$ cat src/rtl/paint_draw_if.sv
// paint_draw_if: operator inputs and VGA pixel outputs of the paint draw controller
interface paint_draw_if #(parameter int X_W = 8, parameter int Y_W = 7, parameter int C_W = 3);
   logic           go;
   logic [1:0]     mode;
   logic [X_W-1:0] data_in;
   logic [C_W-1:0] colour_in;
   logic [X_W-1:0] x_out;
   logic [Y_W-1:0] y_out;
   logic [C_W-1:0] colour_out;
   logic           plot;
   logic           busy;
   logic           done;
   modport master (output go, mode, data_in, colour_in,
                   input  x_out, y_out, colour_out, plot, busy, done);
   modport slave  (input  go, mode, data_in, colour_in,
                   output x_out, y_out, colour_out, plot, busy, done);
endinterface

$ cat src/rtl/paint_draw_fsm.sv
// paint_draw_fsm: loads corner coordinates on key presses and raster-scans a pixel,
// rectangle outline or filled rectangle into a VGA adapter.
module paint_draw_fsm #(
   parameter int X_W = 8,
   parameter int Y_W = 7,
   parameter int C_W = 3
) (
   input logic         Clock,
   input logic         reset_N,
   paint_draw_if.slave bus
);
   localparam logic [2:0] S_WAIT   = 3'd0;
   localparam logic [2:0] S_GOT_X  = 3'd1;
   localparam logic [2:0] S_GOT_Y  = 3'd2;
   localparam logic [2:0] S_GOT_X2 = 3'd3;
   localparam logic [2:0] S_DRAW   = 3'd4;
   localparam logic [2:0] S_DONE   = 3'd5;
   logic [2:0]     state, nxt;
   logic           go_q, go_edge, abort, last, adv, enter;
   logic [1:0]     mode_r;
   logic [C_W-1:0] colour;
   logic [X_W-1:0] x1, x2, cx, xmin, xmax, xb_n, xmin_n, xmax_n;
   logic [Y_W-1:0] y1, y2, cy, ymin, ymax, y_new, ya_n, ymin_n, ymax_n;
   assign go_edge = bus.go & ~go_q;
   assign abort   = (state != S_WAIT) && (bus.mode == 2'b00);
   assign adv     = go_edge && !abort;
   assign last    = (cx == xmax) && (cy == ymax);
   assign y_new   = bus.data_in[Y_W-1:0];
   // a pixel shape enters DRAW from GOT_X, so both corners collapse onto X1/Y1
   assign xb_n    = (state == S_GOT_X) ? x1 : x2;
   assign ya_n    = (state == S_GOT_X) ? y_new : y1;
   assign xmin_n  = (x1 < xb_n) ? x1 : xb_n;
   assign xmax_n  = (x1 < xb_n) ? xb_n : x1;
   assign ymin_n  = (ya_n < y_new) ? ya_n : y_new;
   assign ymax_n  = (ya_n < y_new) ? y_new : ya_n;
   assign enter   = (nxt == S_DRAW) && (state != S_DRAW);
   always_comb begin
      nxt = state;
      case (state)
         S_WAIT:   nxt = (go_edge && bus.mode != 2'b00) ? S_GOT_X : S_WAIT;
         S_GOT_X:  nxt = adv ? ((mode_r == 2'b01) ? S_DRAW : S_GOT_Y) : S_GOT_X;
         S_GOT_Y:  nxt = adv ? S_GOT_X2 : S_GOT_Y;
         S_GOT_X2: nxt = adv ? S_DRAW : S_GOT_X2;
         S_DRAW:   nxt = last ? S_DONE : S_DRAW;
         S_DONE:   nxt = S_WAIT;
         default:  nxt = S_WAIT;
      endcase
      if (abort) nxt = S_WAIT;
   end
   always_ff @(posedge Clock or negedge reset_N) begin
      if (!reset_N) begin
         state  <= S_WAIT;
         go_q   <= 1'b0;
         mode_r <= 2'b00;
         colour <= '0;
         x1     <= '0;
         x2     <= '0;
         y1     <= '0;
         y2     <= '0;
         cx     <= '0;
         cy     <= '0;
         xmin   <= '0;
         xmax   <= '0;
         ymin   <= '0;
         ymax   <= '0;
      end else begin
         go_q  <= bus.go;
         state <= nxt;
         if (state == S_WAIT && nxt == S_GOT_X) begin
            x1     <= bus.data_in;
            colour <= bus.colour_in;
            mode_r <= bus.mode;
         end
         if (state == S_GOT_X && adv) y1 <= y_new;
         if (state == S_GOT_Y && adv) x2 <= bus.data_in;
         if (state == S_GOT_X2 && adv) y2 <= y_new;
         // counters hold on the final pixel so the far corner never wraps
         if (enter) begin
            xmin <= xmin_n;
            xmax <= xmax_n;
            ymin <= ymin_n;
            ymax <= ymax_n;
            cx   <= xmin_n;
            cy   <= ymin_n;
         end else if (state == S_DRAW && !abort && !last) begin
            cx <= (cx == xmax) ? xmin : cx + 1'b1;
            cy <= (cx == xmax) ? cy + 1'b1 : cy;
         end
      end
   end
   assign bus.x_out      = cx;
   assign bus.y_out      = cy;
   assign bus.colour_out = colour;
   assign bus.busy       = state != S_WAIT;
   assign bus.done       = (state == S_DONE) && !abort;
   assign bus.plot       = (state == S_DRAW) && !abort &&
                           (mode_r != 2'b10 || cx == xmin || cx == xmax || cy == ymin || cy == ymax);
endmodule

$ cat src/flat_wrapper.sv
// flat-port wrapper written by rule: the top's interface ports become plain ports
module paint_draw_fsm_flat 
#(
   parameter int X_W = 8,
   parameter int Y_W = 7,
   parameter int C_W = 3
)
  (Clock, reset_N, bus_go, bus_mode, bus_data_in, bus_colour_in, bus_x_out, bus_y_out, bus_colour_out, bus_plot, bus_busy, bus_done);
  paint_draw_if #(.X_W(X_W), .Y_W(Y_W), .C_W(C_W)) bus_i ();
  input logic Clock;
  input logic reset_N;
  input wire logic [$bits(bus_i.go)-1:0] bus_go;
  input wire logic [$bits(bus_i.mode)-1:0] bus_mode;
  input wire logic [$bits(bus_i.data_in)-1:0] bus_data_in;
  input wire logic [$bits(bus_i.colour_in)-1:0] bus_colour_in;
  output wire logic [$bits(bus_i.x_out)-1:0] bus_x_out;
  output wire logic [$bits(bus_i.y_out)-1:0] bus_y_out;
  output wire logic [$bits(bus_i.colour_out)-1:0] bus_colour_out;
  output wire logic [$bits(bus_i.plot)-1:0] bus_plot;
  output wire logic [$bits(bus_i.busy)-1:0] bus_busy;
  output wire logic [$bits(bus_i.done)-1:0] bus_done;
  assign bus_i.go = bus_go;
  assign bus_i.mode = bus_mode;
  assign bus_i.data_in = bus_data_in;
  assign bus_i.colour_in = bus_colour_in;
  assign bus_x_out = bus_i.x_out;
  assign bus_y_out = bus_i.y_out;
  assign bus_colour_out = bus_i.colour_out;
  assign bus_plot = bus_i.plot;
  assign bus_busy = bus_i.busy;
  assign bus_done = bus_i.done;
  paint_draw_fsm #(.X_W(X_W), .Y_W(Y_W), .C_W(C_W)) u_core (.Clock(Clock), .reset_N(reset_N), .bus(bus_i));
endmodule
$ cat config.mk
export PLATFORM = ihp-sg13g2
export DESIGN_NAME = paint_draw_fsm_flat
export DESIGN_NICKNAME = d
export VERILOG_FILES = /design/src/rtl/paint_draw_if.sv /design/src/rtl/paint_draw_fsm.sv /design/src/flat_wrapper.sv
export SDC_FILE = /design/constraint.sdc
export NUM_CORES = 1
export LEC_CHECK = 0
export BUFFER_PORTS_ARGS = -buffer_cell sg13g2_buf_2
export CAP_MARGIN = 10
export CORE_AREA = 17 17 155 158
export DETAILED_ROUTE_END_ITERATION = 8
export DIE_AREA = 0 0 172 175
export GPL_ROUTABILITY_DRIVEN = 1
export PLACE_DENSITY_LB_ADDON = 0.12
export SLEW_MARGIN = 20
export SYNTH_ARGS = -nofsm -noshare
export SYNTH_HDL_FRONTEND = slang
export SYNTH_SLANG_ARGS = --single-unit
$ cat constraint.sdc
create_clock -name Clock -period 2.2 [get_ports Clock]
set_clock_uncertainty 0.2 [all_clocks]
set_input_delay 0.22 -clock Clock [delete_from_list [all_inputs] [get_ports Clock]]
set_output_delay 0.22 -clock Clock [all_outputs]
set_load 0.01 [all_outputs]
$ cat ihp-sg13g2_excerpts/config.mk
# From ihp-sg13g2/config.mk (excerpt)
# A value set with ?= is a default, which the design's own settings replace.
export DONT_USE_CELLS += \
sg13g2_lgcp_1 \
sg13g2_sighold \
sg13g2_slgcp_1 \
sg13g2_dfrbp_2
export IO_PLACER_V ?= Metal2
export IO_PLACER_H ?= Metal3
export CORE_MARGIN ?= 17.5
export PLACE_DENSITY ?= 0.65
export MIN_ROUTING_LAYER    ?= Metal2
export MAX_ROUTING_LAYER    ?= Metal5
$ cat ihp-sg13g2_excerpts/tech.lef
# From ihp-sg13g2/lef/sg13g2_tech.lef (excerpt)
LAYER Metal2
  TYPE ROUTING ;
  DIRECTION VERTICAL ;
  PITCH 0.48 ;
  WIDTH 0.20 ;
END Metal2
LAYER Metal3
  TYPE ROUTING ;
  DIRECTION HORIZONTAL ;
  PITCH 0.42 ;
  WIDTH 0.20 ;
END Metal3
LAYER Metal4
  TYPE ROUTING ;
  DIRECTION VERTICAL ;
  PITCH 0.48 ;
  WIDTH 0.20 ;
END Metal4
LAYER Metal5
  TYPE ROUTING ;
  DIRECTION HORIZONTAL ;
  PITCH 0.42 ;
  WIDTH 0.20 ;
END Metal5
# From ihp-sg13g2/lef/sg13g2_stdcell.lef (excerpt)
SITE CoreSite
  CLASS CORE ;
  SIZE 0.48 BY 3.78 ;
END CoreSite
$ cat ihp-sg13g2_excerpts/setRC.tcl
# From ihp-sg13g2/setRC.tcl (excerpt)
# kohm/um and pF/um, for estimates until the routed wires are extracted.
set_layer_rc -layer Metal2 -resistance 2.53519E-03 -capacitance 1.69121E-04
set_layer_rc -layer Metal3 -resistance 1.54329E-03 -capacitance 1.82832E-04
set_layer_rc -layer Metal4 -resistance 6.31424E-04 -capacitance 1.66454E-04
set_layer_rc -layer Metal5 -resistance 6.84051E-04 -capacitance 8.57431E-05
set_wire_rc -signal -resistance 2.07259E-03 -capacitance 1.73072E-04
set_wire_rc -clock -resistance 2.48603E-03 -capacitance 1.44812E-04
$ cat ihp-sg13g2_excerpts/cells.lib
/* An excerpt, not the whole library; the values are those that the flow read. Cells: for some kinds
   of gate, the type with the most instances after synthesis. Some cells of the worst setup path
   after layout are included. Some of that path's arcs have their delay table, with only the index
   points near the path's slews and loads. Of an arc's conditions, only those that set its delay on
   the path are kept. Everything else is left out. */
/* ihp-sg13g2/lib/sg13g2_stdcell_typ_1p20V_25C.lib */
library (sg13g2_stdcell_typ_1p20V_25C) {
  delay_model : table_lookup;
  capacitive_load_unit (1,pf);
  leakage_power_unit : "1pW";
  time_unit : "1ns";
  voltage_unit : "1V";
  nom_temperature : 25;
  nom_voltage : 1.2;
  operating_conditions (sg13g2_stdcell_typ_1p20V_25C) {
    process : 1;
    temperature : 25;
    voltage : 1.2;
  }
  lu_table_template (TIMING_DELAY_7x7ds1) {
    variable_1 : input_net_transition;
    variable_2 : total_output_net_capacitance;
  }
  cell (sg13g2_a22oi_1) {
    area : 10.8486;
    pin (Y) {
      direction : "output";
      function : "!((A1*A2)+(B1*B2))";
      timing () {
        related_pin : "B2";
        timing_sense : negative_unate;
        timing_type : combinational;
        when : "(A1 * !A2)";
        cell_rise (TIMING_DELAY_7x7ds1) {
          index_1 ("0.0186, 0.0966, 0.174");
          index_2 ("0.001, 0.0234, 0.039");
          values ( \
            "0.0488768, 0.181292, 0.271338", \
            "0.0767183, 0.216653, 0.307048", \
            "0.0944001, 0.250369, 0.341671" \
          );
        }
      }
    }
    pin (A1) {
      direction : "input";
      capacitance : 0.00310361;
    }
    pin (A2) {
      direction : "input";
      capacitance : 0.00309569;
    }
    pin (B1) {
      direction : "input";
      capacitance : 0.00303787;
    }
    pin (B2) {
      direction : "input";
      capacitance : 0.00301539;
    }
  }
  cell (sg13g2_buf_1) {
    area : 7.2576;
    cell_leakage_power : 110.317;
    pin (X) {
      direction : "output";
      function : "A";
    }
    pin (A) {
      direction : "input";
      capacitance : 0.00226339;
    }
  }
  cell (sg13g2_buf_4) {
    area : 14.5152;
    pin (X) {
      direction : "output";
      function : "A";
      timing () {
        related_pin : "A";
        timing_sense : positive_unate;
        timing_type : combinational;
        cell_rise (TIMING_DELAY_7x7ds1) {
          index_1 ("0.174, 0.3294, 0.6408");
          index_2 ("0.001, 0.0936");
          values ( \
            "0.142069, 0.221334", \
            "0.186016, 0.270647", \
            "0.250398, 0.343617" \
          );
        }
      }
    }
    pin (A) {
      direction : "input";
      capacitance : 0.00370215;
    }
  }
  cell (sg13g2_dfrbpq_1) {
    area : 48.9888;
    cell_leakage_power : 510.516;
    pin (Q) {
      direction : "output";
      function : "IQ";
      timing () {
        related_pin : "CLK";
        timing_sense : non_unate;
        timing_type : rising_edge;
        cell_rise (TIMING_DELAY_7x7ds1) {
          index_1 ("0.0186, 0.0966");
          index_2 ("0.0234, 0.039, 0.0648");
          values ( \
            "0.221556, 0.264872, 0.336742", \
            "0.259702, 0.303134, 0.374646" \
          );
        }
      }
    }
    pin (CLK) {
      direction : "input";
      capacitance : 0.00276968;
    }
    pin (D) {
      direction : "input";
      capacitance : 0.00141962;
    }
    pin (RESET_B) {
      direction : "input";
      capacitance : 0.00508666;
    }
    ff (IQ,IQN) {
      clear : "RESET_B'";
      clocked_on : "CLK";
      next_state : "D";
    }
  }
  cell (sg13g2_mux2_1) {
    area : 18.144;
    cell_leakage_power : 246.339;
    pin (X) {
      direction : "output";
      function : "(!S*A0)+(S*A1)";
    }
    pin (A0) {
      direction : "input";
      capacitance : 0.00278055;
    }
    pin (A1) {
      direction : "input";
      capacitance : 0.00288461;
    }
    pin (S) {
      direction : "input";
      capacitance : 0.00505031;
    }
  }
  cell (sg13g2_nand2_1) {
    area : 7.2576;
    cell_leakage_power : 81.2456;
    pin (Y) {
      direction : "output";
      function : "!(A*B)";
    }
    pin (A) {
      direction : "input";
      capacitance : 0.00288593;
    }
    pin (B) {
      direction : "input";
      capacitance : 0.00297812;
    }
  }
  cell (sg13g2_nand4_1) {
    area : 10.8864;
    pin (Y) {
      direction : "output";
      function : "!(A*B*C*D)";
      timing () {
        related_pin : "B";
        timing_sense : negative_unate;
        timing_type : combinational;
        cell_fall (TIMING_DELAY_7x7ds1) {
          index_1 ("0.0186, 0.0966, 0.174");
          index_2 ("0.001, 0.0234, 0.039");
          values ( \
            "0.0712232, 0.249198, 0.371532", \
            "0.0971045, 0.281225, 0.404159", \
            "0.115536, 0.311595, 0.435433" \
          );
        }
      }
    }
    pin (A) {
      direction : "input";
      capacitance : 0.00287103;
    }
    pin (B) {
      direction : "input";
      capacitance : 0.00301034;
    }
    pin (C) {
      direction : "input";
      capacitance : 0.00302907;
    }
    pin (D) {
      direction : "input";
      capacitance : 0.00299934;
    }
  }
  cell (sg13g2_nor4_1) {
    area : 10.8864;
    pin (Y) {
      direction : "output";
      function : "!(A+B+C+D)";
      timing () {
        related_pin : "D";
        timing_sense : negative_unate;
        timing_type : combinational;
        cell_rise (TIMING_DELAY_7x7ds1) {
          index_1 ("0.0966, 0.174");
          index_2 ("0.001, 0.0234, 0.039");
          values ( \
            "0.0957404, 0.36616, 0.550425", \
            "0.114737, 0.393262, 0.577371" \
          );
        }
      }
    }
    pin (A) {
      direction : "input";
      capacitance : 0.00298675;
    }
    pin (B) {
      direction : "input";
      capacitance : 0.003003;
    }
    pin (C) {
      direction : "input";
      capacitance : 0.00297233;
    }
    pin (D) {
      direction : "input";
      capacitance : 0.00283259;
    }
  }
  cell (sg13g2_o21ai_1) {
    area : 9.072;
    cell_leakage_power : 126.64;
    pin (Y) {
      direction : "output";
      function : "!((A1+A2)*B1)";
      timing () {
        related_pin : "A2";
        timing_sense : negative_unate;
        timing_type : combinational;
        cell_rise (TIMING_DELAY_7x7ds1) {
          index_1 ("0.0966, 0.174");
          index_2 ("0.0234, 0.039, 0.0648, 0.108");
          values ( \
            "0.251992, 0.359716, 0.537206, 0.834034", \
            "0.286795, 0.394957, 0.572486, 0.869307" \
          );
        }
      }
    }
    pin (A1) {
      direction : "input";
      capacitance : 0.00337155;
    }
    pin (A2) {
      direction : "input";
      capacitance : 0.0033406;
    }
    pin (B1) {
      direction : "input";
      capacitance : 0.00320963;
    }
  }
  cell (sg13g2_xnor2_1) {
    area : 14.5152;
    pin (Y) {
      direction : "output";
      function : "!(A^B)";
      timing () {
        related_pin : "A";
        timing_sense : positive_unate;
        timing_type : combinational;
        when : "B";
        cell_rise (TIMING_DELAY_7x7ds1) {
          index_1 ("0.0186, 0.0966, 0.174, 0.3294");
          index_2 ("0.001, 0.0234");
          values ( \
            "0.0729248, 0.140903", \
            "0.10391, 0.172873", \
            "0.125105, 0.195179", \
            "0.155739, 0.228027" \
          );
        }
      }
    }
    pin (A) {
      direction : "input";
      capacitance : 0.00562179;
    }
    pin (B) {
      direction : "input";
      capacitance : 0.00508831;
    }
  }
}
# Yosys cells after proc, flatten, opt, wreduce, memory -nomap -nowiden
# Index checks and enable logic that the tools add are counted.
[word_totals] elab_cells=78 ff_bits=77 out_inout_bits=21
[op_classes] addsub=2 bitwise_logic=2 eq_ne=14 muxes=20 reduce_logical=25 order_cmp=2
[ops] operator="8-bit 2-to-1 mux" n=6
[ops] operator="7-bit 2-to-1 mux" n=6
[ops] operator="8-bit == test" n=2
[ops] operator="3-bit case mux with 5 select lines" n=1
[ops] operator="7-bit == test" n=2
[ops] operator="1-bit logical AND" n=12
[ops] operator="3-bit 2-to-1 mux" n=4
[ops] operator="3-bit == test, second input constant" n=3
[ops] operator="8-bit by 1-bit adder with 8-bit output, second input constant" n=1
[ops] operator="8-bit < comparator" n=1
[ops] operator="7-bit by 1-bit adder with 7-bit output, second input constant" n=1
[ops] operator="7-bit < comparator" n=1
[ops] operator="3-bit by 1-bit == test with 1-bit output, second input constant" n=2
[ops] operator="3-bit by 2-bit == test with 1-bit output, second input constant" n=2
[ops] operator="2-bit nonzero test" n=3
[ops] operator="1-bit logical OR" n=4
[ops] operator="3-bit zero test" n=1
[ops] operator="1-bit 2-to-1 mux" n=3
[ops] operator="3-bit != test, second input constant" n=1
[ops] operator="3-bit nonzero test" n=1
[ops] operator="2-bit by 1-bit == test with 1-bit output, second input constant" n=1
[ops] operator="1-bit zero test" n=2
[ops] operator="2-bit zero test" n=1
[ops] operator="2-bit != test, second input constant" n=1
[ops] operator="other kinds (3)" n=3

# Longest topological paths before layout
[logic_depth] ltp_word=11 ltp_mapped=10

# Least setup slack after synthesis
# Ideal clock, no wire load.
[synth_path] kind="reg-to-reg" start="register u_core.x1[4]" end="register u_core.cx[0] (netlist: u_core.bus.x_out[0])" n_path_buf=1 t_arrival_ns=1.275 setup_ns=0.139 required_ns=1.861 period_less_slack_ns=1.614 path_stages_with_launch=9 path_slack_ns=0.586 path_cell_list="dfrbpq_1 buf_8 nor2b_2 a21oi_1 o21ai_1 a21oi_2 nor3_2 mux2_2 a221oi_1"
[synth_via] elab_chain_cells=4
[synth_rtl] item="start, declared" line_no="paint_draw_fsm.sv:22" rtl="logic [X_W-1:0] x1, x2, cx, xmin, xmax, xb_n, xmin_n, xmax_n;"
[synth_rtl] item="start signal, assigned" line_no="paint_draw_fsm.sv:70" rtl="x1 <= bus.data_in;"
[synth_rtl] item="8-bit 2-to-1 mux" line_no="paint_draw_fsm.sv:30" rtl="assign xb_n = (state == S_GOT_X) ? x1 : x2;"
[synth_rtl] item="8-bit < comparator (*)" line_no="paint_draw_fsm.sv:32" rtl="assign xmin_n = (x1 < xb_n) ? x1 : xb_n;"
[synth_rtl] item="8-bit 2-to-1 mux (*)" line_no="paint_draw_fsm.sv:32"
[synth_rtl] item="8-bit 2-to-1 mux (*)" line_no="paint_draw_fsm.sv:78" rtl="if (enter) begin"
[synth_rtl] item="end signal, assigned" line_no="paint_draw_fsm.sv:83" rtl="cx <= xmin_n;"
[synth_rtl] item="end signal, assigned" line_no="paint_draw_fsm.sv:86" rtl="cx <= (cx == xmax) ? xmin : cx + 1'b1;"
[synth_rtl] item="end, declared" line_no="paint_draw_fsm.sv:22"
# Every way passes the cells marked *; elsewhere a longest branch is shown, timed or not.
# A chain may end at the register's enable or synchronous reset.

# Worst setup path after layout
[layout_path] start="register u_core.cy[1] (netlist: u_core.bus.y_out[1])" end="register u_core.cx[5] (netlist: u_core.bus.x_out[5])"
[layout_via] elab_chain_cells=8 elab_cells_between_ends=11 cone_classes="2 x eq/ne; 4 x mux; 5 x reduce/logical"
[layout_rtl] item="start, declared" line_no="paint_draw_fsm.sv:23" rtl="logic [Y_W-1:0] y1, y2, cy, ymin, ymax, y_new, ya_n, ymin_n, ymax_n;"
[layout_rtl] item="start signal, assigned" line_no="paint_draw_fsm.sv:84" rtl="cy <= ymin_n;"
[layout_rtl] item="start signal, assigned" line_no="paint_draw_fsm.sv:87" rtl="cy <= (cx == xmax) ? cy + 1'b1 : cy;"
[layout_rtl] item="7-bit == test (*)" line_no="paint_draw_fsm.sv:27" rtl="assign last = (cx == xmax) && (cy == ymax);"
[layout_rtl] item="1-bit logical AND (*)" line_no="paint_draw_fsm.sv:27"
[layout_rtl] item="1-bit 2-to-1 mux" line_no="paint_draw_fsm.sv:44" rtl="S_DRAW: nxt = last ? S_DONE : S_DRAW;"
[layout_rtl] item="3-bit case mux with 5 select lines" line_no="paint_draw_fsm.sv:39" rtl="case (state)"
[layout_rtl] item="3-bit 2-to-1 mux" line_no="paint_draw_fsm.sv:48" rtl="if (abort) nxt = S_WAIT;"
[layout_rtl] item="3-bit == test" line_no="paint_draw_fsm.sv:36" rtl="assign enter = (nxt == S_DRAW) && (state != S_DRAW);"
[layout_rtl] item="1-bit logical AND" line_no="paint_draw_fsm.sv:36"
[layout_rtl] item="8-bit 2-to-1 mux / 2-bit nonzero test (equally long branches)"
# Marked as above.

# Use of the excerpt's cells after synthesis
[synth_cell_usage] cell_type="dfrbpq_1" n=77 area_um2=3772.1
[synth_cell_usage] cell_type="o21ai_1" n=61 area_um2=553.4
[synth_cell_usage] cell_type="nand2_1" n=49 area_um2=355.6
[synth_cell_usage] cell_type="mux2_1" n=46 area_um2=834.6
[synth_cell_usage] cell_type="buf_1" n=33 area_um2=239.5
[synth_cell_usage] cell_type="xnor2_1" n=30 area_um2=435.5
[synth_cell_usage] cell_type="nand4_1" n=26 area_um2=283.0
[synth_cell_usage] cell_type="a22oi_1" n=15 area_um2=162.7
[synth_cell_usage] cell_type="nor4_1" n=8 area_um2=87.1
[synth_cell_usage] cell_type="buf_4" n=4 area_um2=58.1
[synth_cell_usage] cell_type="types not in the excerpt (24)" n=214 area_um2=2135.5
[synth_cell_usage] cell_type="all cells" n=563 area_um2=8917.2

# Worst setup path after layout, arc by arc
# Extracted parasitics: loads include the wires, and delays are computed at the effective capacitance, not at the whole load.
[layout_launch] kind="reg-to-reg" launch_clock_arrival_ns=0.3365
[layout_arcs] cell_type="dfrbpq_1" arc="CLK -> Q" edge_in_out="rise -> rise" wire_delay_in_ns=0.0000 in_slew_ns=0.0318 fanout=7 output_load_pF=0.0326 cell_delay_ns=0.2532
[layout_arcs] cell_type="xnor2_1" arc="A -> Y" edge_in_out="rise -> rise" wire_delay_in_ns=0.0004 in_slew_ns=0.1375 fanout=1 output_load_pF=0.0036 cell_delay_ns=0.1234
[layout_arcs] cell_type="nand4_1" arc="B -> Y" edge_in_out="rise -> fall" wire_delay_in_ns=0.0000 in_slew_ns=0.0705 fanout=1 output_load_pF=0.0057 cell_delay_ns=0.1269
[layout_arcs] cell_type="nor4_1" arc="D -> Y" edge_in_out="fall -> rise" wire_delay_in_ns=0.0001 in_slew_ns=0.1054 fanout=3 output_load_pF=0.0148 cell_delay_ns=0.2652
[layout_arcs] cell_type="nand2_1" arc="A -> Y" edge_in_out="rise -> fall" wire_delay_in_ns=0.0002 in_slew_ns=0.2985 fanout=2 output_load_pF=0.0095 cell_delay_ns=0.1431
[layout_arcs] cell_type="o21ai_1" arc="A2 -> Y" edge_in_out="fall -> rise" wire_delay_in_ns=0.0001 in_slew_ns=0.1094 fanout=8 output_load_pF=0.0441 cell_delay_ns=0.4000
[layout_arcs] cell_type="buf_4" arc="A -> X" edge_in_out="rise -> rise" wire_delay_in_ns=0.0015 in_slew_ns=0.4533 fanout=8 output_load_pF=0.0325 cell_delay_ns=0.2414
[layout_arcs] cell_type="a21oi_1" arc="B1 -> Y" edge_in_out="rise -> fall" wire_delay_in_ns=0.0004 in_slew_ns=0.0638 fanout=1 output_load_pF=0.0066 cell_delay_ns=0.0514
[layout_arcs] cell_type="a22oi_1" arc="B2 -> Y" edge_in_out="fall -> rise" wire_delay_in_ns=0.0001 in_slew_ns=0.0805 fanout=1 output_load_pF=0.0040 cell_delay_ns=0.0895
[layout_path_end] t_arrival_ns=2.0332 required_ns=2.2020 path_slack_ns=0.1688

==> results.py <==
metrics = {
    "layout": {
        "final_cell_area_sq_mm": 0.00975,
        "n_antenna_cell": 0,
        "final-seq-area_sq_mm": 0.00377,
        "fillCellCount": 1072,
        "multiInputGateArea_sq_mm": 0.00445,
        "syn2layout_area_growth_pct": 9.30,
        "drive_gt1_share_pct": 10.1,
        "fin_nets": 648,
    },
    "placement": {
        "place_congestion": 0.486,
        "io_buffers": 36,
        "place_area_sq_mm": 0.00909,
        "post-dp-hpwl_um": 13600,
    },
    "die": {
        "die_y_um": 175,
        "dieArea_sq_mm": 0.0301,
        "die_w_um": 172,
        "core_sq_mm": 0.0187,
        "tapCellCount": 0,
        "io_pins": 37,
        "rows": 36,
        "initial_core_util_pct": 47.7,
    },
    "worst_setup_path": {
        "cp.required_ps": 2200,
        "critPathLaunchType": "flip-flop",
        "setup.worst_path.class": "reg -> reg",
        "critPathCaptureType": "flip-flop",
        "max_stage_delay_ps": 400,
        "arrival_ps": 2030,
        "critPathMaxFanout": 8,
        "crit_family": "simple AND/OR/NAND/NOR gates",
        "cp_slowest_cell": "o21ai_1",
        "crit_buf_inv": 1,
        "rrSetupSlack_ps": 170,
        "crit_chain": "xnor2_1 > nand4_1 > nor4_1 > nand2_1 > o21ai_1 > buf_4 > a21oi_1 > a22oi_1",
    },
    "run_status": {
        "violations": "max-fanout violations",
        "status": "finished with violations",
    },
    "yosys": {
        "syn_avg_cell_area_sq_um": 15.8,
        "synth_area_leaders": "dfrbpq_1 (42%), mux2_1 (9.4%), o21ai_1 (6.2%), xnor2_1 (4.9%), nand2_1 (4.0%)",
        "synth.top_cell.area_share_pct": 42.3,
        "synth_mux_area_share_pct": 9.58,
        "synth_compound_area_share_pct": 13.5,
        "synth_comb_area_leader": "simple AND/OR/NAND/NOR gates",
        "synthTopCellsByCount": "dfrbpq_1 (77), o21ai_1 (61), nand2_1 (49)",
        "synth_seq_area_share_pct": 42.3,
        "yosysTopAreaCell": "dfrbpq_1",
        "synth_most_common_cell": "dfrbpq_1",
        "synth_xor_area_share_pct": 6.19,
        "synth_warnings": 1,
        "synth_ff_type": "dfrbpq_1",
        "synth_area_sq_mm": 0.00892,
        "syn_nets": 579,
        "ys_ff_latch": 77,
        "netlist-cell-type-count": 34,
        "synthSimpleGateAreaFrac_pct": 20.7,
        "syn_inst": 563,
    },
    "clock_network": {
        "cts_setup_buffers": 0,
        "clk_path_buf_depth": 2,
        "clk_latency_ps": 340,
        "cts_root_buf": "buf_4",
        "cts_buffers": 17,
        "cts_tree": "done",
        "numClockSinks": 77,
        "h-tree-depth": 4,
        "clk_pin_slew_ps": 30,
    },
    "sta": {
        "grt_setup_unrepaired": "no",
        "hold_viol_final": 0,
        "worst_pin_slew_ps": 453,
        "setup_viol": 0,
        "drv_fanout": 1,
        "fin_tns_setup_ps": 0,
        "period_needed_ps": 2030,
        "whs_ps": 90.4,
        "slew_headroom_pct": 81.9,
        "max_freq_ghz": 0.492,
        "min_period_over_period_pct": 92.3,
        "drv_slew": 0,
    },
    "drt": {
        "wl_per_cell_um": 27.4,
        "initialDrtViolationCount": 206,
        "firstDrtPassIters": 4,
        "vias": 4118,
        "antenna_left": 0,
        "vias_per_cell": 6.51,
        "drcViolationCount": 0,
        "drt_wl_total_um": 17400,
    },
    "run": {
        "drv_cap": 0,
    },
    "global_routing": {
        "grt_pass1_vias": 4288,
        "grt_max_degree": 17,
        "grt_antenna_before_repair": 0,
        "grt_usage_pct": 8.02,
        "grt-ovfl-total": 0,
        "grt_pass1_wl_um": 27600,
    },
    "pwr": {
        "power.density_mw_per_mm2": 647,
        "p_leak_nw": 610,
        "ir_drop_mv": 8.66,
    },
    "hold_path": {
        "hold_class": "reg -> reg",
    },
}
==> worst paths after layout <==
kind / depth (start not counted) / start / end
max: 8 / u_core.bus.y_out[1] / u_core.bus.x_out[5]
min: 2 / u_core.ymin[4] / u_core.ymin[4]
max reg2reg: 8 / u_core.bus.y_out[1] / u_core.bus.x_out[5]
min reg2reg: 2 / u_core.ymin[4] / u_core.ymin[4]
max in group asynchronous: 5 / reset_N / u_core.bus.y_out[3]
min in group asynchronous: 2 / reset_N / u_core.y1[4]
==> per-stage QoR <==
| step | std cells | power [mW] | setup slack (ps) | util [%] |
|---|---|---|---|---|
| finish | 633 | 6.31 | 169 | 52.2 |
| global route | 633 | 6.72 | 17.5 | 52.2 |
| CTS | 633 | 6.33 | 190 | 52.2 |
| detailed placement | 598 | 5.37 | 228 | 48.7 |
| global placement | 598 | 5.33 | 302 | 48.7 |
| floorplan | 563 | 4.85 | 586 | - |
==> logic make-up (layout without fill, tap and decap cells) <==
kind of cell / count (synthesis) / after routing
and+or+nand+nor: 199 / 199
AOI/OAI and AO/OA: 122 / 122
buffers and inverters: 80 / 150
DFF: 77 / 77
muxes: 47 / 47
xor gates and xnor gates: 38 / 38
==> worst reg2reg max path, stage by stage, from the launching register on <==
cell and delay [ps]:
dfrbpq_1 250, xnor2_1 120, nand4_1 130, nor4_1 270
nand2_1 140, o21ai_1 400, buf_4 240, a21oi_1 50
a22oi_1 90
==> repair_timing <==
action / CTS / global route
hold buffers: 15 / 0
gates resized for setup: 0 / 0
hold endpoints to repair: 25 / 0
==> per-layer routing <==
| metal | track usage (%) | routed length (um) |
|---|---|---|
| Metal2 | 18.7 | 8730 |
| Metal4 | 0.0146 | 318 |
| Metal5 | 0 | 0 |
| Metal3 | 13.8 | 8310 |
==> area by class of cell <==
cell class	count	area share, %
timing repair buffer	107	10.1
sequential	77	38.7
multi-input combinational	406	45.7
clock inverter	3	0.168
clock buffer	17	4.02
inverter	23	1.28
==> cell usage in the layout, fill, tap and decap left out, types with 30 or more instances in the layout <==
| master | netlist | final |
|---|---|---|
| a21oi_1 | 30 | 30 |
| buf_1 | 33 | 54 |
| buf_2 | 14 | 37 |
| dfrbpq_1 | 77 | 77 |
| mux2_1 | 46 | 46 |
| nand2_1 | 49 | 49 |
| o21ai_1 | 61 | 61 |
| xnor2_1 | 30 | 30 |
==> sequential cells by signal (all words and copies together), names as in the netlist <==
signal,flops
u_core.bus.x_out,8
u_core.x1,8
u_core.x2,8
u_core.xmax,8
u_core.xmin,8
u_core.bus.y_out,7
u_core.y1,7
u_core.ymax,7
u_core.ymin,7
u_core.bus.colour_out,3
u_core.state,3
u_core.mode_r,2
u_core.go_q,1
==> power breakdown <==
group          switching (mW)  internal (mW)  total (mW)
Combinational            1.17           1.10        2.27
Clock                   0.374          0.552       0.927
Sequential              0.408           2.70        3.11
Total                    1.95           4.35        6.31
Power figures use the tool's default switching activity.
